File: config.mk
export PLATFORM = ihp-sg13g2
export DESIGN_NAME = mc_mem_bridge
export DESIGN_NICKNAME = d
export VERILOG_FILES = /design/src/rtl/mc_mem_bridge.sv
export SDC_FILE = /design/constraint.sdc
export NUM_CORES = 1
export LEC_CHECK = 0
export BUFFER_PORTS_ARGS = -buffer_cell sg13g2_buf_2
export CORE_UTILIZATION = 36
export CTS_CLUSTER_SIZE = 6
export DETAILED_ROUTE_END_ITERATION = 16
export HOLD_SLACK_MARGIN = 0.1
export PLACE_DENSITY_LB_ADDON = 0.12
export SYNTH_ARGS = -nofsm -noshare
export SYNTH_HDL_FRONTEND = slang
export SYNTH_SLANG_ARGS = --single-unit
File: constraint.sdc
create_clock -name CLK -period 2.01 [get_ports CLK]
set_clock_uncertainty 0.05 [all_clocks]
set_input_delay 0.1005 -clock CLK [delete_from_list [all_inputs] [get_ports CLK]]
set_output_delay 0.1005 -clock CLK [all_outputs]
set_load 0.005 [all_outputs]
File: src/rtl/mc_mem_bridge.sv
// Core-to-system-memory bridge: queues 8/16/32-bit core requests and reissues them as lane-steered 64-bit accesses.
// Optional alignment checking is enabled with the MC_MEM_BRIDGE_ALIGN_CHK_EN macro.
module mc_mem_bridge #(
    parameter int unsigned QDEPTH = 4,
    parameter int unsigned RDEPTH = 4
) (
    input  logic        CLK,
    input  logic        RESET,
    input  logic        ACT,
    input  logic        CMD,
    input  logic [1:0]  SIZE,
    input  logic [44:0] ADDRESS,
    input  logic [31:0] DTo,
    output logic        NEXT,
    output logic        DRDY,
    output logic [31:0] DTi,
    output logic        MEM_ACT,
    output logic        MEM_CMD,
    output logic [41:0] MEM_ADDR,
    output logic [7:0]  MEM_BE,
    output logic [63:0] MEM_DTO,
    input  logic        MEM_NEXT,
    input  logic        MEM_DRDY,
    input  logic [63:0] MEM_DTI,
    output logic        ERR
);

    localparam int unsigned QAW = $clog2(QDEPTH);
    localparam int unsigned QCW = QAW + 1;
    localparam int unsigned RAW = (RDEPTH > 1) ? $clog2(RDEPTH) : 1;
    localparam int unsigned RCW = $clog2(RDEPTH + 1);

    typedef struct packed {
        logic        cmd;
        logic [1:0]  size;
        logic [44:0] addr;
        logic [31:0] dto;
    } req_t;

    typedef struct packed {
        logic [2:0] off;
        logic [1:0] size;
    } tag_t;

    req_t           queue_q [QDEPTH];
    tag_t           tags_q  [RDEPTH];

    logic [QCW-1:0] cnt_q, cnt_d;
    logic [QAW-1:0] wr_ptr_q, wr_ptr_d, rd_ptr_q, rd_ptr_d;
    logic [RCW-1:0] rsv_q, rsv_d;
    logic [RCW-1:0] tag_cnt_q, tag_cnt_d;
    logic [RAW-1:0] tag_wr_q, tag_wr_d, tag_rd_q, tag_rd_d;
    logic           mem_act_q, mem_act_d;
    logic           mem_cmd_q, mem_cmd_d;
    logic [41:0]    mem_addr_q, mem_addr_d;
    logic [7:0]     mem_be_q, mem_be_d;
    logic [63:0]    mem_dto_q, mem_dto_d;
    tag_t           mem_tag_q, mem_tag_d;
    logic           drdy_q, drdy_d;
    logic [31:0]    dti_q, dti_d;
    logic           err_q, err_d;

    logic           push, fire, slot_free, cand_vld, cand_mis, push_mis;
    logic           load, drop, tag_push, ret;
    logic [QAW-1:0] cand_idx;
    req_t           req_in, cand;
    logic [2:0]     om;
    logic [7:0]     st_be;
    logic [63:0]    st_dto;
    tag_t           ret_tag;
    logic [31:0]    ret_shift, ret_data;

    function automatic logic [RAW-1:0] rinc(input logic [RAW-1:0] p);
        return (p == RAW'(RDEPTH - 1)) ? '0 : p + RAW'(1);
    endfunction

    assign NEXT     = (cnt_q < QCW'(QDEPTH));
    assign DRDY     = drdy_q;
    assign DTi      = dti_q;
    assign MEM_ACT  = mem_act_q;
    assign MEM_CMD  = mem_cmd_q;
    assign MEM_ADDR = mem_addr_q;
    assign MEM_BE   = mem_be_q;
    assign MEM_DTO  = mem_dto_q;
    assign ERR      = err_q;

    assign req_in    = '{cmd: CMD, size: SIZE, addr: ADDRESS, dto: DTo};
    assign push      = ACT && NEXT;
    assign fire      = mem_act_q && MEM_NEXT;
    assign slot_free = !mem_act_q || fire;
    // The entry behind the presented one becomes the load candidate on a transfer.
    assign cand_idx  = rd_ptr_q + QAW'(fire);
    assign cand_vld  = (cnt_q > QCW'(fire));
    assign cand      = queue_q[cand_idx];

`ifdef MC_MEM_BRIDGE_ALIGN_CHK_EN
    assign cand_mis = ((cand.size == 2'b01) && cand.addr[0]) ||
                      (cand.size[1] && (cand.addr[1:0] != 2'b00));
    assign push_mis = ((SIZE == 2'b01) && ADDRESS[0]) ||
                      (SIZE[1] && (ADDRESS[1:0] != 2'b00));
`else
    assign cand_mis = 1'b0;
    assign push_mis = 1'b0;
`endif

    // Reads reserve a return slot when loaded, so the tag FIFO can never overflow.
    assign load     = slot_free && cand_vld && !cand_mis &&
                      (!cand.cmd || (rsv_q < RCW'(RDEPTH)));
    assign drop     = slot_free && cand_vld && cand_mis &&
                      (!cand.cmd || (rsv_q == '0));
    assign tag_push = fire && mem_cmd_q;
    assign ret      = MEM_DRDY && (tag_cnt_q != '0);

    // Lane steering of the load candidate.
    always_comb begin
        om     = cand.addr[2:0];
        st_be  = 8'h01 << om;
        st_dto = {8{cand.dto[7:0]}};
        case (cand.size)
            2'b00: begin
                om     = cand.addr[2:0];
                st_be  = 8'h01 << om;
                st_dto = {8{cand.dto[7:0]}};
            end
            2'b01: begin
                om     = {cand.addr[2:1], 1'b0};
                st_be  = 8'h03 << om;
                st_dto = {4{cand.dto[15:0]}};
            end
            default: begin
                om     = {cand.addr[2], 2'b00};
                st_be  = 8'h0F << om;
                st_dto = {2{cand.dto}};
            end
        endcase
    end

    // Read-return lane extraction.
    always_comb begin
        ret_tag   = tags_q[tag_rd_q];
        ret_shift = 32'(MEM_DTI >> {ret_tag.off, 3'b000});
        case (ret_tag.size)
            2'b00:   ret_data = {24'h0, ret_shift[7:0]};
            2'b01:   ret_data = {16'h0, ret_shift[15:0]};
            default: ret_data = ret_shift;
        endcase
    end

    always_comb begin
        cnt_d      = cnt_q + QCW'(push) - QCW'(fire) - QCW'(drop);
        wr_ptr_d   = wr_ptr_q + QAW'(push);
        rd_ptr_d   = rd_ptr_q + QAW'(fire) + QAW'(drop);
        rsv_d      = rsv_q + RCW'(load && cand.cmd) - RCW'(ret);
        tag_cnt_d  = tag_cnt_q + RCW'(tag_push) - RCW'(ret);
        tag_wr_d   = tag_push ? rinc(tag_wr_q) : tag_wr_q;
        tag_rd_d   = ret ? rinc(tag_rd_q) : tag_rd_q;
        mem_act_d  = mem_act_q && !fire;
        mem_cmd_d  = mem_cmd_q;
        mem_addr_d = mem_addr_q;
        mem_be_d   = mem_be_q;
        mem_dto_d  = mem_dto_q;
        mem_tag_d  = mem_tag_q;
        drdy_d     = 1'b0;
        dti_d      = dti_q;
        err_d      = err_q || (push && push_mis);

        if (load) begin
            mem_act_d      = 1'b1;
            mem_cmd_d      = cand.cmd;
            mem_addr_d     = cand.addr[44:3];
            mem_be_d       = st_be;
            mem_dto_d      = st_dto;
            mem_tag_d.off  = om;
            mem_tag_d.size = cand.size;
        end

        if (ret) begin
            drdy_d = 1'b1;
            dti_d  = ret_data;
        end else if (drop && cand.cmd) begin
            drdy_d = 1'b1;
            dti_d  = 32'hFFFF_FFFF;
        end
    end

    always_ff @(posedge CLK) begin
        if (push) queue_q[wr_ptr_q] <= req_in;
    end

    always_ff @(posedge CLK) begin
        if (tag_push) tags_q[tag_wr_q] <= mem_tag_q;
    end

    always_ff @(posedge CLK or negedge RESET) begin
        if (!RESET) begin
            cnt_q      <= '0;
            wr_ptr_q   <= '0;
            rd_ptr_q   <= '0;
            rsv_q      <= '0;
            tag_cnt_q  <= '0;
            tag_wr_q   <= '0;
            tag_rd_q   <= '0;
            mem_act_q  <= 1'b0;
            mem_cmd_q  <= 1'b0;
            mem_addr_q <= '0;
            mem_be_q   <= '0;
            mem_dto_q  <= '0;
            mem_tag_q  <= '0;
            drdy_q     <= 1'b0;
            dti_q      <= '0;
            err_q      <= 1'b0;
        end else begin
            cnt_q      <= cnt_d;
            wr_ptr_q   <= wr_ptr_d;
            rd_ptr_q   <= rd_ptr_d;
            rsv_q      <= rsv_d;
            tag_cnt_q  <= tag_cnt_d;
            tag_wr_q   <= tag_wr_d;
            tag_rd_q   <= tag_rd_d;
            mem_act_q  <= mem_act_d;
            mem_cmd_q  <= mem_cmd_d;
            mem_addr_q <= mem_addr_d;
            mem_be_q   <= mem_be_d;
            mem_dto_q  <= mem_dto_d;
            mem_tag_q  <= mem_tag_d;
            drdy_q     <= drdy_d;
            dti_q      <= dti_d;
            err_q      <= err_d;
        end
    end

endmodule

==> metrics.log, run 1 <==
[metrics] setup repair after global routing missed its margin: no
[metrics] Bufs and invs on worst path: 4
[metrics] port bufs: ~300
[metrics] multi-input logic area: approximately 17,000 µm²
[metrics] Int Power: 34.0 mW
[metrics] Post-route DRC: 0
[metrics] outcome: finished with violations
[metrics] filler instances: approximately 6,800
[metrics] global placement routability congestion: around 0.5
[metrics] post-detail-place hpwl: ~70,000 µm
[metrics] most frequently used flop master after synthesis: sg13g2_dfrbpq_1
[metrics] power share of the sequential group: a little under half
[metrics] total number of yosys warnings: 1
[metrics] share of the yosys chip area belonging to registers: between 50 and 60%
[metrics] Max clock buf depth: 3
[metrics] wire length per cell: approximately 33 µm
[metrics] data arrival time of the critical path: between 2 and 2.5 ns
[metrics] standard-cell rows: 91
[metrics] worst skew pair latency: approximately 0.35 ns
[metrics] share of the clock period used by the worst path after layout: 97.0%
[metrics] post-detailed-placement cell area: around 48,000 µm²
[metrics] kind of cell with the highest combined delay on the critical path: buffers and inverters
[metrics] worst IR drop on VDD: 19,700 µV
[metrics] Sum Neg Setup Slack: 0 ns
[metrics] leading cell types in the layout, fill and taps excluded: 479 x sg13g2_dfrbpq_1, 477 x sg13g2_mux2_1, 340 x sg13g2_tiehi
[metrics] number of buffers created by CTS: 97
[metrics] fraction of layout instances using a drive strength above 1: about 17%
[metrics] largest driver fanout on the critical path: 7
[metrics] maximum number of pins on one net before global-route repair: 17
[metrics] number of DRC markers in iteration 0: around 660
[metrics] clock tree sinks: roughly 480
[metrics] max-fanout violation count: 1
[metrics] switching power summed over all nets: 11.1 mW
[metrics] clock-pin slew reported for the worst setup and hold paths after clock tree synthesis: about 0.02 ns
[metrics] critical path, cell by cell: mux4_1 -> buf_8 -> buf_1 -> mux2_1 -> dlygate4sd3_1 -> mux2_1 -> a221oi_1 -> inv_1
[metrics] share of power burned in the clock network: 22.6%
[metrics] total overflow reported by the global router: 0
[metrics] part of the power in combinational logic: between 30% and 40%
[metrics] via total after detailed routing: approximately 16,000
[metrics] Required @ worst endpoint: around 2.2 ns
[metrics] reported leakage power: about 4400 nW
[metrics] Global Route Usage Sum: ~8.3%
[metrics] remaining number of nets flagged by the antenna check after routing: 0
[metrics] total instance count after detailed placement: 2,545
[metrics] Seq cells post-synth: 479
[metrics] total power density per cell area: just over 800 nW/µm²
[metrics] max capacitance violation total: 0
[metrics] IO Count: 300
[metrics] global-route wire length before repair: around 140,000 µm
[metrics] via count of the first global-routing pass: approximately 18,000
[metrics] length of routed wiring on Metal2: 48,400 µm
[metrics] Antenna Diode Count: 0
[metrics] number of hold-slack violations in the final timing report: 0
[metrics] Top cell by count, worst path: sg13g2_mux2_1
[metrics] area grow syn2layout: 26.5%
[metrics] detailed-router iteration count before antenna repair: 5
[metrics] cell with the biggest individual delay on the critical path: sg13g2_dlygate4sd3_1
[metrics] starting density of the core: 36.3%
[metrics] number of antenna violations at the first check in global routing: 2
[metrics] number of library cell types mapped by synthesis: 40
[metrics] average via count per standard cell: between 5 and 6
[metrics] failing checks: fanout limit
[metrics] nets: just under 3,000
[metrics] total count of max-transition violations in the final report: 0
[metrics] die extent in x: approximately 380 µm
[metrics] Metal3 routed WL: 43,700 µm
[metrics] Final Setup Violations: 0
[metrics] Die Span Y: 381 µm
[metrics] root buffer cell: sg13g2_buf_16
[metrics] Setup crit end kind: register
[metrics] Setup Crit Path Kind: register to register
[metrics] total length of routed wires: just over 90,000 µm
[metrics] commonest non-fill, non-tap cell in the layout: sg13g2_dfrbpq_1
[metrics] maximum clock rate: slightly above 500 MHz
[metrics] syn_area_per_cell: 23.0 µm²
[metrics] Tap Count: 0
[metrics] measured slew at the worst slew-check pin: between 0.5 and 0.6 ns
[metrics] Reg area: approximately 23,000 µm²
[metrics] summed instance area of the synthesized netlist: about 43,000 µm²
[metrics] maximum cell stage delay along the critical path: ~0.4 ns
[metrics] placeable core region: between 100,000 and 150,000 µm²
[metrics] type of origin of the critical path: register
[metrics] CTS H-tree depth: 4
[metrics] type of the tightest min-delay check: input port to register
[metrics] Metal4 routed WL: between 1000 and 1500 µm
[metrics] Die Footprint: about 150,000 µm²
[metrics] minimum period implied by the final worst setup slack: ~1.9 ns
[metrics] fraction of power spent switching nets: between 20% and 30%
[metrics] overall power of the completed layout: about 45 mW
[metrics] cell area after layout: between 50,000 and 60,000 µm²
[metrics] remaining max-slew budget at the tightest pin: 79.7%
[metrics] clock tree from TritonCTS: done
[metrics] Final Instance Count excl. Fillers: around 2,800
[metrics] post-synthesis cell count: around 1,900
==> cell type report <==
| type | instances | share of cell area (%) |
|---|---|---|
| multi-input combinational | 1128 | 30.6 |
| inverter | 58 | 0.606 |
| timing repair buffer | 690 | 13.1 |
| sequential | 479 | 43.1 |
| clock inverter | 1 | 0.00999 |
| clock buffer | 97 | 8.08 |
| tie | 341 | 4.54 |
==> path summary, 6_finish.rpt <==
check,from,endpoint,slack [ns],cells after the start
setup / recovery,tag_rd_q[0]$_DFFE_PN0P_,DTi[11]$_DFFE_PN0P_,0.06,8
hold / removal,MEM_DTI[28],DTi[20]$_DFFE_PN0P_,0.15,5
setup reg to reg,tag_rd_q[0]$_DFFE_PN0P_,DTi[11]$_DFFE_PN0P_,0.06,8
hold reg to reg,MEM_BE[0]$_DFFE_PN0P_,MEM_BE[0]$_DFFE_PN0P_,0.23,2
max in group asynchronous,RESET,MEM_DTO[52]$_DFFE_PN0P_,0.88,5
min in group asynchronous,RESET,MEM_ADDR[41]$_DFFE_PN0P_,0.49,3
==> logic make-up (layout without fill, tap and decap cells) <==
family | count (synthesis) | in the layout | synth area share, %
mux | 544 | 544 | 26.0
flops | 479 | 479 | 54.5
simple gates | 309 | 309 | 6.02
compound gates | 259 | 259 | 6.14
buf+inv | 259 | 846 | 6.74
xor+xnor | 16 | 16 | 0.539
other cells | 2 | 341 | 0.0337
==> synth_stat cells (all sizes together), types with 35 or more instances <==
cell | count | area [µm²]
nand3 | 40 | 363
o21ai | 114 | 1030
mux4 | 67 | 2550
a21oi | 56 | 508
dfrbpq | 479 | 23500
buf | 201 | 2570
inv | 58 | 330
nand2 | 125 | 918
a22oi | 51 | 553
mux2 | 477 | 8650
a221oi | 35 | 508
nor2 | 59 | 446
==> sequential cells by signal, indices dropped and copies added (netlist names), 2 cells and up <==
register and flops:
queue_q 320, MEM_ADDR 42, DTi 32, MEM_DTO 32, tags_q 20, MEM_BE 8
mem_tag_q 5, cnt_q 3, rsv_q 3, tag_cnt_q 3, rd_ptr_q 2, tag_rd_q 2
tag_wr_q 2, wr_ptr_q 2
==> stage by stage <==
step	util [%]	setup slack (ns)	hold WS, ns
finish	45.9	0.0603	0.152
global route	45.9	0.000105	0.124
CTS	45.8	0.0168	0.102
detailed placement	40.1	0.0987	0.232
global placement	40.1	0.151	0.227
floorplan	-	0.546	0.146
==> power by group through the flow <==
| stage | clock network, mW | registers, mW | logic, mW |
|---|---|---|---|
| 2_1_floorplan | 0 | 20.3 | 10.7 |
| 3_3_place_gp | 0 | 21.1 | 13.5 |
| 3_5_place_dp | 0 | 21.1 | 13.7 |
| 4_1_cts | 10.3 | 21.1 | 14.0 |
| 5_1_grt | 10.7 | 21.4 | 15.1 |
| 6_report | 10.2 | 21.0 | 13.9 |
==> worst min-delay path: cells and delay by family <==
family                 cells  cell delay (ns)
AOI/OAI and AO/OA          1             0.07
buffers and inverters      2             0.11
muxes                      2             0.21
==> per-layer routing <==
metal / part of all wire [%] / GRT usage, % / vias to the layer above
Metal3: 47 / 14.3 / 249
Metal5: 0.049 / 0 / -
Metal4: 1.4 / 0.0491 / 7
Metal1: - / - / 8626
Metal2: 52 / 19.1 / 7586
==> repair_timing <==
item,4_1_cts,5_1_grt
hold buffers,145,0
setup buffers,0,6
resized for setup,0,2
endpoints found under the setup margin,0,10
endpoints found under the hold margin,356,0
No activity file was read; power rests on OpenSTA's default activity.
==> run 2: changes to the inputs <==
==> constraint.sdc (replaced) <==
create_clock -name CLK -period 2.4 [get_ports CLK]
set_clock_uncertainty 0.05 [all_clocks]
set_input_delay 0.12 -clock CLK [delete_from_list [all_inputs] [get_ports CLK]]
set_output_delay 0.12 -clock CLK [all_outputs]
set_load 0.005 [all_outputs]
==> run 2 against run 1 <==
  * The flow still finishes with violations (fanout limit)
  * Clock-buffer cell count stayed put
  * Wire length is 1.1% lower
  * Clock power is 16% lower
  * Hold slack better by 0.028 ns
  * Via count is 0.72% lower
  * Design area is 0.60% lower
  * First-iteration DRC count is 3.6% higher
  * Combinational power is 17% lower
  * Maximum frequency is 10% lower
  * Worst setup slack better by 0.17 ns
  * Non-clock buffer count is 30 lower
  * Utilization is 0.27 points lower
  * Highest routed layer unchanged
==> metrics.log, run 2 (synthesis results as in run 1) <==
[metrics] launch instance of the worst register-to-register path: tag_rd_q[0]$_DFFE_PN0P_
[metrics] wire length per cell: 33.4 µm (about the same)
[metrics] Reg area: 23,500 µm² (about the same)
[metrics] Most flops, register: queue_q
[metrics] Die Footprint: 145,000 µm² (unchanged)
[metrics] port bufs: 298 (unchanged)
[metrics] Final Instance Count excl. Fillers: 2,764 (-1.1%)
[metrics] Metal4 routed WL: 1210 µm (-9.7%)
[metrics] Stages on worst setup path: 9 (+1)
[metrics] remaining number of nets flagged by the antenna check after routing: 0 (unchanged)
[metrics] global placement routability congestion: 0.492 (+0.49%)
[metrics] Global Route Usage Sum: 8.20% (-0.073 points)
[metrics] minimum period implied by the final worst setup slack: 2.17 ns (+0.217 ns)
[metrics] worst IR drop on VDD: 15,600 µV (-21%)
[metrics] worst setup path endpoint: DTi[16]$_DFFE_PN0P_
[metrics] Antenna Diode Count: 0 (unchanged)
[metrics] failing checks: fanout limit
[metrics] standard-cell rows: 91 (unchanged)
[metrics] outcome: finished with violations
[metrics] Setup Crit Path Kind: register to register
[metrics] nets: 2,914 (-1.0%)
[metrics] post-detail-place hpwl: 70,800 µm (-0.73%)
[metrics] data arrival time of the critical path: 2.34 ns (+0.22 ns)
[metrics] filler instances: 6,758 (+0.089%)
[metrics] max capacitance violation total: 0 (unchanged)
[metrics] number of antenna violations at the first check in global routing: 2 (unchanged)
[metrics] Required @ worst endpoint: 2.58 ns (+0.40 ns)
[metrics] reported leakage power: 4440 nW (+0.46%)
[metrics] max-fanout violation count: 1 (unchanged)
[metrics] placeable core region: 119,000 µm² (unchanged)
[metrics] flip-flop count of the largest register after layout: 320 (unchanged)
[metrics] total count of max-transition violations in the final report: 0 (unchanged)
[metrics] detailed-router iteration count before antenna repair: 5 (unchanged)
[metrics] global-route wire length before repair: 137,000 µm (-0.22%)
[metrics] maximum clock rate: 462 MHz (-10%)
[metrics] number of DRC markers in iteration 0: 683 (+3.6%)
[metrics] length of routed wiring on Metal2: 47,700 µm (-1.5%)
[metrics] clock-pin slew reported for the worst setup and hold paths after clock tree synthesis: 0.02 ns (about the same)
[metrics] r2r worst-path depth: 9 (+1)
[metrics] die extent in x: 381 µm (unchanged)
[metrics] Metal3 track demand over resource: 14.3% (+0.019 points)
[metrics] root buffer cell: sg13g2_buf_16
[metrics] Bufs and invs on worst path: 6 (+2)
[metrics] type of the tightest min-delay check: input port to register
[metrics] FF-to-FF setup slack: 0.23 ns (+0.17 ns)
[metrics] share of the clock period used by the worst path after layout: 90.3% (-6.7 points)
[metrics] Top cell by count, worst path: sg13g2_buf_1
[metrics] Setup crit end kind: register
[metrics] setup repair after global routing missed its margin: no
[metrics] Die Span Y: 381 µm (unchanged)
[metrics] CTS H-tree depth: 4 (unchanged)
[metrics] leading cell types in the layout, fill and taps excluded: 478 x sg13g2_dfrbpq_1, 477 x sg13g2_mux2_1, 340 x sg13g2_tiehi
[metrics] IO Count: 300 (unchanged)
[metrics] remaining max-slew budget at the tightest pin: 70.0% (-9.7 points)
[metrics] via total after detailed routing: 16,349 (-0.72%)
[metrics] fraction of layout instances using a drive strength above 1: 16.4% (-0.32 points)
[metrics] clock tree sinks: 479 (unchanged)
[metrics] number of buffers created by CTS: 97 (unchanged)
[metrics] via count of the first global-routing pass: 17,927 (-0.18%)
[metrics] setup slack after layout: 0.234 ns (+0.173 ns)
[metrics] launch point of the critical path: tag_rd_q[0]$_DFFE_PN0P_
[metrics] commonest non-fill, non-tap cell in the layout: sg13g2_dfrbpq_1
[metrics] Post-route DRC: 0 (unchanged)
[metrics] area grow syn2layout: 25.8%
[metrics] Most Crowded Layer GR: Metal2
[metrics] maximum cell stage delay along the critical path: 0.40 ns (about the same)
[metrics] Final Setup Violations: 0 (unchanged)
[metrics] number of hold-slack violations in the final timing report: 0 (unchanged)
[metrics] kind of cell with the highest combined delay on the critical path: buffers and inverters
[metrics] total overflow reported by the global router: 0 (unchanged)
[metrics] total power density per cell area: 697 nW/µm² (-16%)
[metrics] type of origin of the critical path: register
[metrics] Max clock buf depth: 3 (unchanged)
[metrics] starting density of the core: 36.3% (unchanged)
[metrics] Metal3 routed WL: 43,500 µm (-0.40%)
[metrics] measured slew at the worst slew-check pin: 0.752 ns (+0.243 ns)
[metrics] average via count per standard cell: 5.91 (+0.35%)
[metrics] post-place setup slack: 0.307 ns (+0.208 ns)
[metrics] GRT Metal4 Usage: 0.0346% (-0.014 points)
[metrics] multi-input logic area: 16,700 µm² (unchanged)
[metrics] clock tree from TritonCTS: done
[metrics] number of setup buffers added after CTS: 0 (unchanged)
[metrics] critical path, cell by cell: mux4_1 -> inv_1 -> buf_1 -> buf_1 -> buf_1 -> mux2_1 -> a221oi_1 -> dlygate4sd3_1 -> inv_1
[metrics] Sum Neg Setup Slack: 0 ns (unchanged)
[metrics] cell with the biggest individual delay on the critical path: sg13g2_dlygate4sd3_1
[metrics] maximum number of pins on one net before global-route repair: 17 (unchanged)
[metrics] total instance count after detailed placement: 2,528 (-0.67%)
[metrics] total length of routed wires: 92,400 µm (-1.1%)
[metrics] worst skew pair latency: 0.34 ns (about the same)
[metrics] global-route track usage on Metal2: 18.8% (-0.33 points)
[metrics] Tap Count: 0 (unchanged)
[metrics] Worst R2R End: DTi[16]$_DFFE_PN0P_
[metrics] largest driver fanout on the critical path: 8 (+1)
run 2: worst min-delay path, stage by stage:
cell and delay [ns]:
sg13g2_buf_2 0.07, sg13g2_mux2_1 0.11, sg13g2_mux2_1 0.10, sg13g2_a221oi_1 0.07, sg13g2_inv_1 0.03
run 2: routing by layer:
metal | vias to the layer above | share of wire, %
Metal3 | 201 | 47
Metal1 | 8571 | -
Metal2 | 7573 | 52
Metal5 | - | 0.032
Metal4 | 4 | 1.3
run 2: repair_timing:
action | in CTS | in global routing
gates resized for setup | 0 | 1
hold endpoints to repair | 358 | 0
setup endpoints to repair | 0 | 4
hold buffers | 138 | 0
run 2: metrics by stage:
step                hold WS, ns  util [%]  cell area (µm²)  power, mW
floorplan                 0.166         -            45500       26.0
global placement          0.223      40.0            47500       28.9
detailed placement        0.228      40.0            47500       29.1
CTS                       0.105      45.6            54100       38.0
global route              0.128      45.6            54100       39.5
finish                    0.180      45.6            54100       37.7
run 2: worst min path at each step:
stage,startpoint,to,slack [ns],cells after the start
finish,MEM_DTI[26],DTi[18]$_DFFE_PN0P_,0.18,5
global route,MEM_DTI[44],DTi[20]$_DFFE_PN0P_,0.13,5
CTS,MEM_DTI[26],DTi[18]$_DFFE_PN0P_,0.11,5
detailed placement,MEM_BE[0]$_DFFE_PN0P_,MEM_BE[0]$_DFFE_PN0P_,0.23,2
global placement,MEM_BE[0]$_DFFE_PN0P_,MEM_BE[0]$_DFFE_PN0P_,0.22,2
floorplan,RESET,DRDY$_DFF_PN0_,0.17,0
run 2: final cells by class:
class,instances,area share [%]
flip-flops and latches,479,43.3
clock buffers,97,8.13
repair buffers,660,12.5
tie cells,341,4.57
inverters,58,0.610
multi-input cells,1128,30.8
clock inverters,1,0.0101
run 2: where the power goes:
| group | switching, mW | internal, mW | total, mW |
|---|---|---|---|
| Combinational | 5.06 | 6.54 | 11.6 |
| Clock | 2.68 | 5.86 | 8.54 |
| Sequential | 1.52 | 16.1 | 17.6 |
| Total | 9.26 | 28.5 | 37.7 |
==> run 3: changes to the inputs <==
--- a/config.mk
+++ b/config.mk
@@ -5,9 +5,10 @@
 export SDC_FILE = /design/constraint.sdc
 export NUM_CORES = 1
 export LEC_CHECK = 0
+export ABC_AREA = 1
 export BUFFER_PORTS_ARGS = -buffer_cell sg13g2_buf_2
 export CORE_UTILIZATION = 36
-export CTS_CLUSTER_SIZE = 6
+export CTS_CLUSTER_SIZE = 8
 export DETAILED_ROUTE_END_ITERATION = 16
 export HOLD_SLACK_MARGIN = 0.1
 export PLACE_DENSITY_LB_ADDON = 0.12
==> run 3 against run 2 <==
  * Global-route usage grew 0.49 points
  * The run still ends with fanout limit unresolved
  * Critical path depth grew 6
  * Sequential power shrank 2%
  * Final cell count grew 29%
  * First-iteration DRC count shrank 0.73%
  * Sequential cell count is the same
  * Worst setup slack lost 0.12 ns
  * Wire length grew 3.8%
  * Clock power shrank 13%
  * Hold slack lost 0.0043 ns
  * Maximum frequency shrank 5.1%
==> metrics.log, run 3 <==
[metrics] outcome: finished with violations
[metrics] failing checks: fanout limit
[metrics] clock tree from TritonCTS: done
[metrics] minimum period implied by the final worst setup slack: 2.28 ns (+0.117 ns)
[metrics] Post-route DRC: 0 (unchanged)
[metrics] global placement routability congestion: 0.506 (+2.8%)
[metrics] filler instances: 7,013 (+3.8%)
[metrics] Top cell by count, worst path: sg13g2_buf_1
[metrics] setup repair after global routing missed its margin: no
[metrics] remaining max-slew budget at the tightest pin: 85.8% (+16 points)
[metrics] total count of max-transition violations in the final report: 0 (unchanged)
[metrics] via total after detailed routing: 19,679 (+20%)
[metrics] number of library cell types mapped by synthesis: 32 (-20%)
[metrics] commonest non-fill, non-tap cell in the layout: sg13g2_o21ai_1
[metrics] Antenna Diode Count: 0 (unchanged)
[metrics] reported leakage power: 4240 nW (-4.5%)
[metrics] share of power burned in the clock network: 20.5% (-2.1 points)
[metrics] IO Count: 300 (unchanged)
[metrics] top cells by area in the synthesized netlist: sg13g2_dfrbpq_1 56%, sg13g2_o21ai_1 13%, sg13g2_nand2_1 9.2%, sg13g2_a21oi_1 3.7%, sg13g2_mux2_1 3.4%
[metrics] starting density of the core: 36.2% (-0.072 points)
[metrics] global-route wire length before repair: 145,000 µm (+5.8%)
[metrics] remaining number of nets flagged by the antenna check after routing: 0 (unchanged)
[metrics] clock tree sinks: 479 (unchanged)
[metrics] number of hold-slack violations in the final timing report: 0 (unchanged)
[metrics] Die Span Y: 377 µm (-1.1%)
[metrics] Final Setup Violations: 0 (unchanged)
[metrics] fraction of synthesized cell area taken by the top area cell type: 55.8% (+1.3 points)
[metrics] share of the yosys chip area belonging to registers: 55.8% (+1.3 points)
[metrics] worst skew pair latency: 0.34 ns (about the same)
[metrics] Reg area: 23,500 µm² (unchanged)
[metrics] fraction of power spent switching nets: 29.5% (+5.0 points)
[metrics] maximum number of pins on one net before global-route repair: 17 (unchanged)
[metrics] port bufs: 298 (unchanged)
[metrics] max-fanout violation count: 1 (unchanged)
[metrics] switching power summed over all nets: 10.7 mW (+15%)
[metrics] detailed-router iteration count before antenna repair: 5 (unchanged)
[metrics] number of setup buffers added after CTS: 0 (unchanged)
[metrics] die extent in x: 377 µm (-1.1%)
[metrics] list of most frequent post-synthesis cells: 605 x sg13g2_o21ai_1, 531 x sg13g2_nand2_1, 479 x sg13g2_dfrbpq_1
[metrics] via count of the first global-routing pass: 20,584 (+15%)
[metrics] Layout Utilization: 45.8% (+0.20 points)
[metrics] post-synthesis cell count: 2,605 (+39%)
[metrics] data arrival time of the critical path: 2.44 ns (+0.10 ns)
[metrics] Most flops, register: queue_q
[metrics] Setup Crit Path Kind: input port to register
[metrics] part of the power in combinational logic: 31.9% (+1.1 points)
[metrics] largest driver fanout on the critical path: 8 (unchanged)
[metrics] flip-flop count of the largest register after layout: 320 (unchanged)
[metrics] Tap Count: 0 (unchanged)
[metrics] Global Route Usage Sum: 8.69% (+0.49 points)
[metrics] critical path, cell by cell: dlygate4sd3_1 -> buf_2 -> nand3_1 -> nand2_2 -> buf_1 -> buf_1 -> buf_1 -> buf_1 -> a21oi_1 -> o21ai_1 -> nand2_2 -> nor2_1 -> nand2_1 -> nand3_1 -> nor2b_1
[metrics] nets: 3,699 (+27%)
[metrics] maximum cell stage delay along the critical path: 0.39 ns (about the same)
[metrics] Setup crit end kind: register
[metrics] fraction of layout instances using a drive strength above 1: 12.2% (-4.2 points)
[metrics] average via count per standard cell: 5.54 (-6.4%)
[metrics] Die Footprint: 142,000 µm² (-2.2%)
[metrics] Required @ worst endpoint: 2.56 ns (-0.02 ns)
[metrics] summed instance area of the synthesized netlist: 42,000 µm² (-2.4%)
[metrics] cell type contributing the most total cell area after synthesis: sg13g2_dfrbpq_1
[metrics] wire length per cell: 27.0 µm (-19%)
[metrics] syn_area_per_cell: 16.1 µm² (-30%)
[metrics] most frequently used flop master after synthesis: sg13g2_dfrbpq_1
[metrics] root buffer cell: sg13g2_buf_16
[metrics] cell with the biggest individual delay on the critical path: sg13g2_dlygate4sd3_1
[metrics] clock-pin slew reported for the worst setup and hold paths after clock tree synthesis: 0.03 ns (about the same)
[metrics] total length of routed wires: 95,900 µm (+3.8%)
[metrics] total overflow reported by the global router: 0 (unchanged)
[metrics] Sum Neg Setup Slack: 0 ns (unchanged)
[metrics] type of origin of the critical path: input port
[metrics] power share of the sequential group: 47.6% (+1.0 points)
[metrics] type of the tightest min-delay check: input port to register
[metrics] measured slew at the worst slew-check pin: 0.357 ns (-0.395 ns)
[metrics] library cell with the highest instance count after synthesis: sg13g2_o21ai_1
[metrics] total number of yosys warnings: 1 (unchanged)
[metrics] CTS H-tree depth: 4 (unchanged)
[metrics] worst IR drop on VDD: 12,000 µV (-23%)
[metrics] number of buffers created by CTS: 77 (-21%)
[metrics] standard-cell rows: 90 (-1.1%)
[metrics] number of antenna violations at the first check in global routing: 0 (-2)
[metrics] placeable core region: 116,000 µm² (-2.2%)
[metrics] Int Power: 25.5 mW (-10%)
[metrics] multi-input logic area: 14,900 µm² (-11%)
[metrics] share of the clock period used by the worst path after layout: 95.1% (+4.9 points)
[metrics] total power density per cell area: 680 nW/µm² (-2.3%)
[metrics] Seq cells post-synth: 479 (unchanged)
[metrics] post-detail-place hpwl: 74,600 µm (+5.5%)
[metrics] max capacitance violation total: 0 (unchanged)
[metrics] number of DRC markers in iteration 0: 678 (-0.73%)
[metrics] Max clock buf depth: 3 (unchanged)
[metrics] leading cell types in the layout, fill and taps excluded: 605 x sg13g2_o21ai_1, 530 x sg13g2_nand2_1, 478 x sg13g2_dfrbpq_1
[metrics] area grow syn2layout: 26.5%
[metrics] maximum clock rate: 438 MHz (-5.1%)
run 3: cell count changes after synthesis, sizes merged, moves of 16 or more:
| cell | delta |
|---|---|
| mux2 | -399 |
| o21ai | +491 |
| nand2 | +417 |
| nor2 | +32 |
| a221oi | -27 |
| a22oi | -16 |
| mux4 | -67 |
| a21oi | +118 |
| nor3 | -17 |
| inv | +198 |
run 3: per-layer routing:
metal / GRT usage [%] / vias to the layer above / routed length [µm]
Metal2: 20.1 / 8937 / 49300
Metal4: 0.0503 / 2 / 1480
Metal1: - / 10485 / -
Metal5: 0 / - / 5
Metal3: 15.0 / 255 / 45200
run 3: worst paths after layout:
| kind | startpoint | end | slack [ns] | cells past startpoint |
|---|---|---|---|---|
| setup reg to reg | tag_rd_q[0]$_DFFE_PN0P_ | DTi[7]$_DFFE_PN0P_ | 0.17 | 13 |
| min in group asynchronous | RESET | DTi[28]$_DFFE_PN0P_ | 0.50 | 3 |
| hold reg to reg | tag_cnt_q[0]$_DFF_PN0_ | tag_cnt_q[0]$_DFF_PN0_ | 0.23 | 1 |
| hold / removal | MEM_DTI[40] | DTi[8]$_DFFE_PN0P_ | 0.18 | 7 |
| max in group asynchronous | RESET | MEM_BE[5]$_DFFE_PN0P_ | 1.17 | 5 |
| setup / recovery | MEM_NEXT | MEM_BE[3]$_DFFE_PN0P_ | 0.12 | 15 |
run 3: worst max-delay path, delay by kind of cell:
kind,cells,cell delay [ns]
simple gates,7,0.81
buf+inv,6,1.31
compound gates,2,0.19
run 3: repair_timing:
item | 4_1_cts | 5_1_grt
setup endpoints to repair | 0 | 4
hold buffers | 134 | 0
hold endpoints to repair | 354 | 0
gates resized for setup | 0 | 4
run 3: final cells by class:
type | instances | share of cell area, %
Clock buffer | 81 | 6.91
Tie cell | 341 | 4.65
Sequential cell | 479 | 44.1
Inverter | 256 | 2.66
Timing Repair Buffer | 742 | 13.6
Multi-Input combinational cell | 1653 | 28.0
Clock inverter | 1 | 0.0102
run 3: metrics by stage:
step	power, mW	instances	setup WS, ns	hold slack [ns]	instance area, µm²
3_3_place_gp	28.4	3335	0.322	0.220	47300
4_1_cts	36.4	3553	0.0106	0.100	53200
3_5_place_dp	28.6	3337	0.223	0.225	47300
2_1_floorplan	25.0	2944	0.981	0.167	44500
6_report	36.2	3553	0.117	0.176	53200
5_1_grt	38.3	3553	0.0264	0.160	53200
run 3: cells by family (layout without fill, tap and decap cells):
| kind of cell | after synthesis | in the layout | synth area share (%) |
|---|---|---|---|
| other | 2 | 341 | 0.0345 |
| buffers and inverters | 471 | 1080 | 8.66 |
| flip-flops | 479 | 479 | 55.8 |
| AO/OA/AOI/OAI | 837 | 837 | 18.5 |
| XOR/XNOR | 22 | 22 | 0.760 |
| AND/OR/NAND/NOR | 716 | 716 | 12.9 |
| multiplexers | 78 | 78 | 3.37 |
run 3: power by group through the flow:
stage	clock network (mW)	registers (mW)	logic [mW]
2_1_floorplan	0	16.8	8.16
3_3_place_gp	0	17.3	11.1
3_5_place_dp	0	17.4	11.2
4_1_cts	7.54	17.3	11.6
5_1_grt	7.82	17.5	13.0
6_report	7.41	17.2	11.5
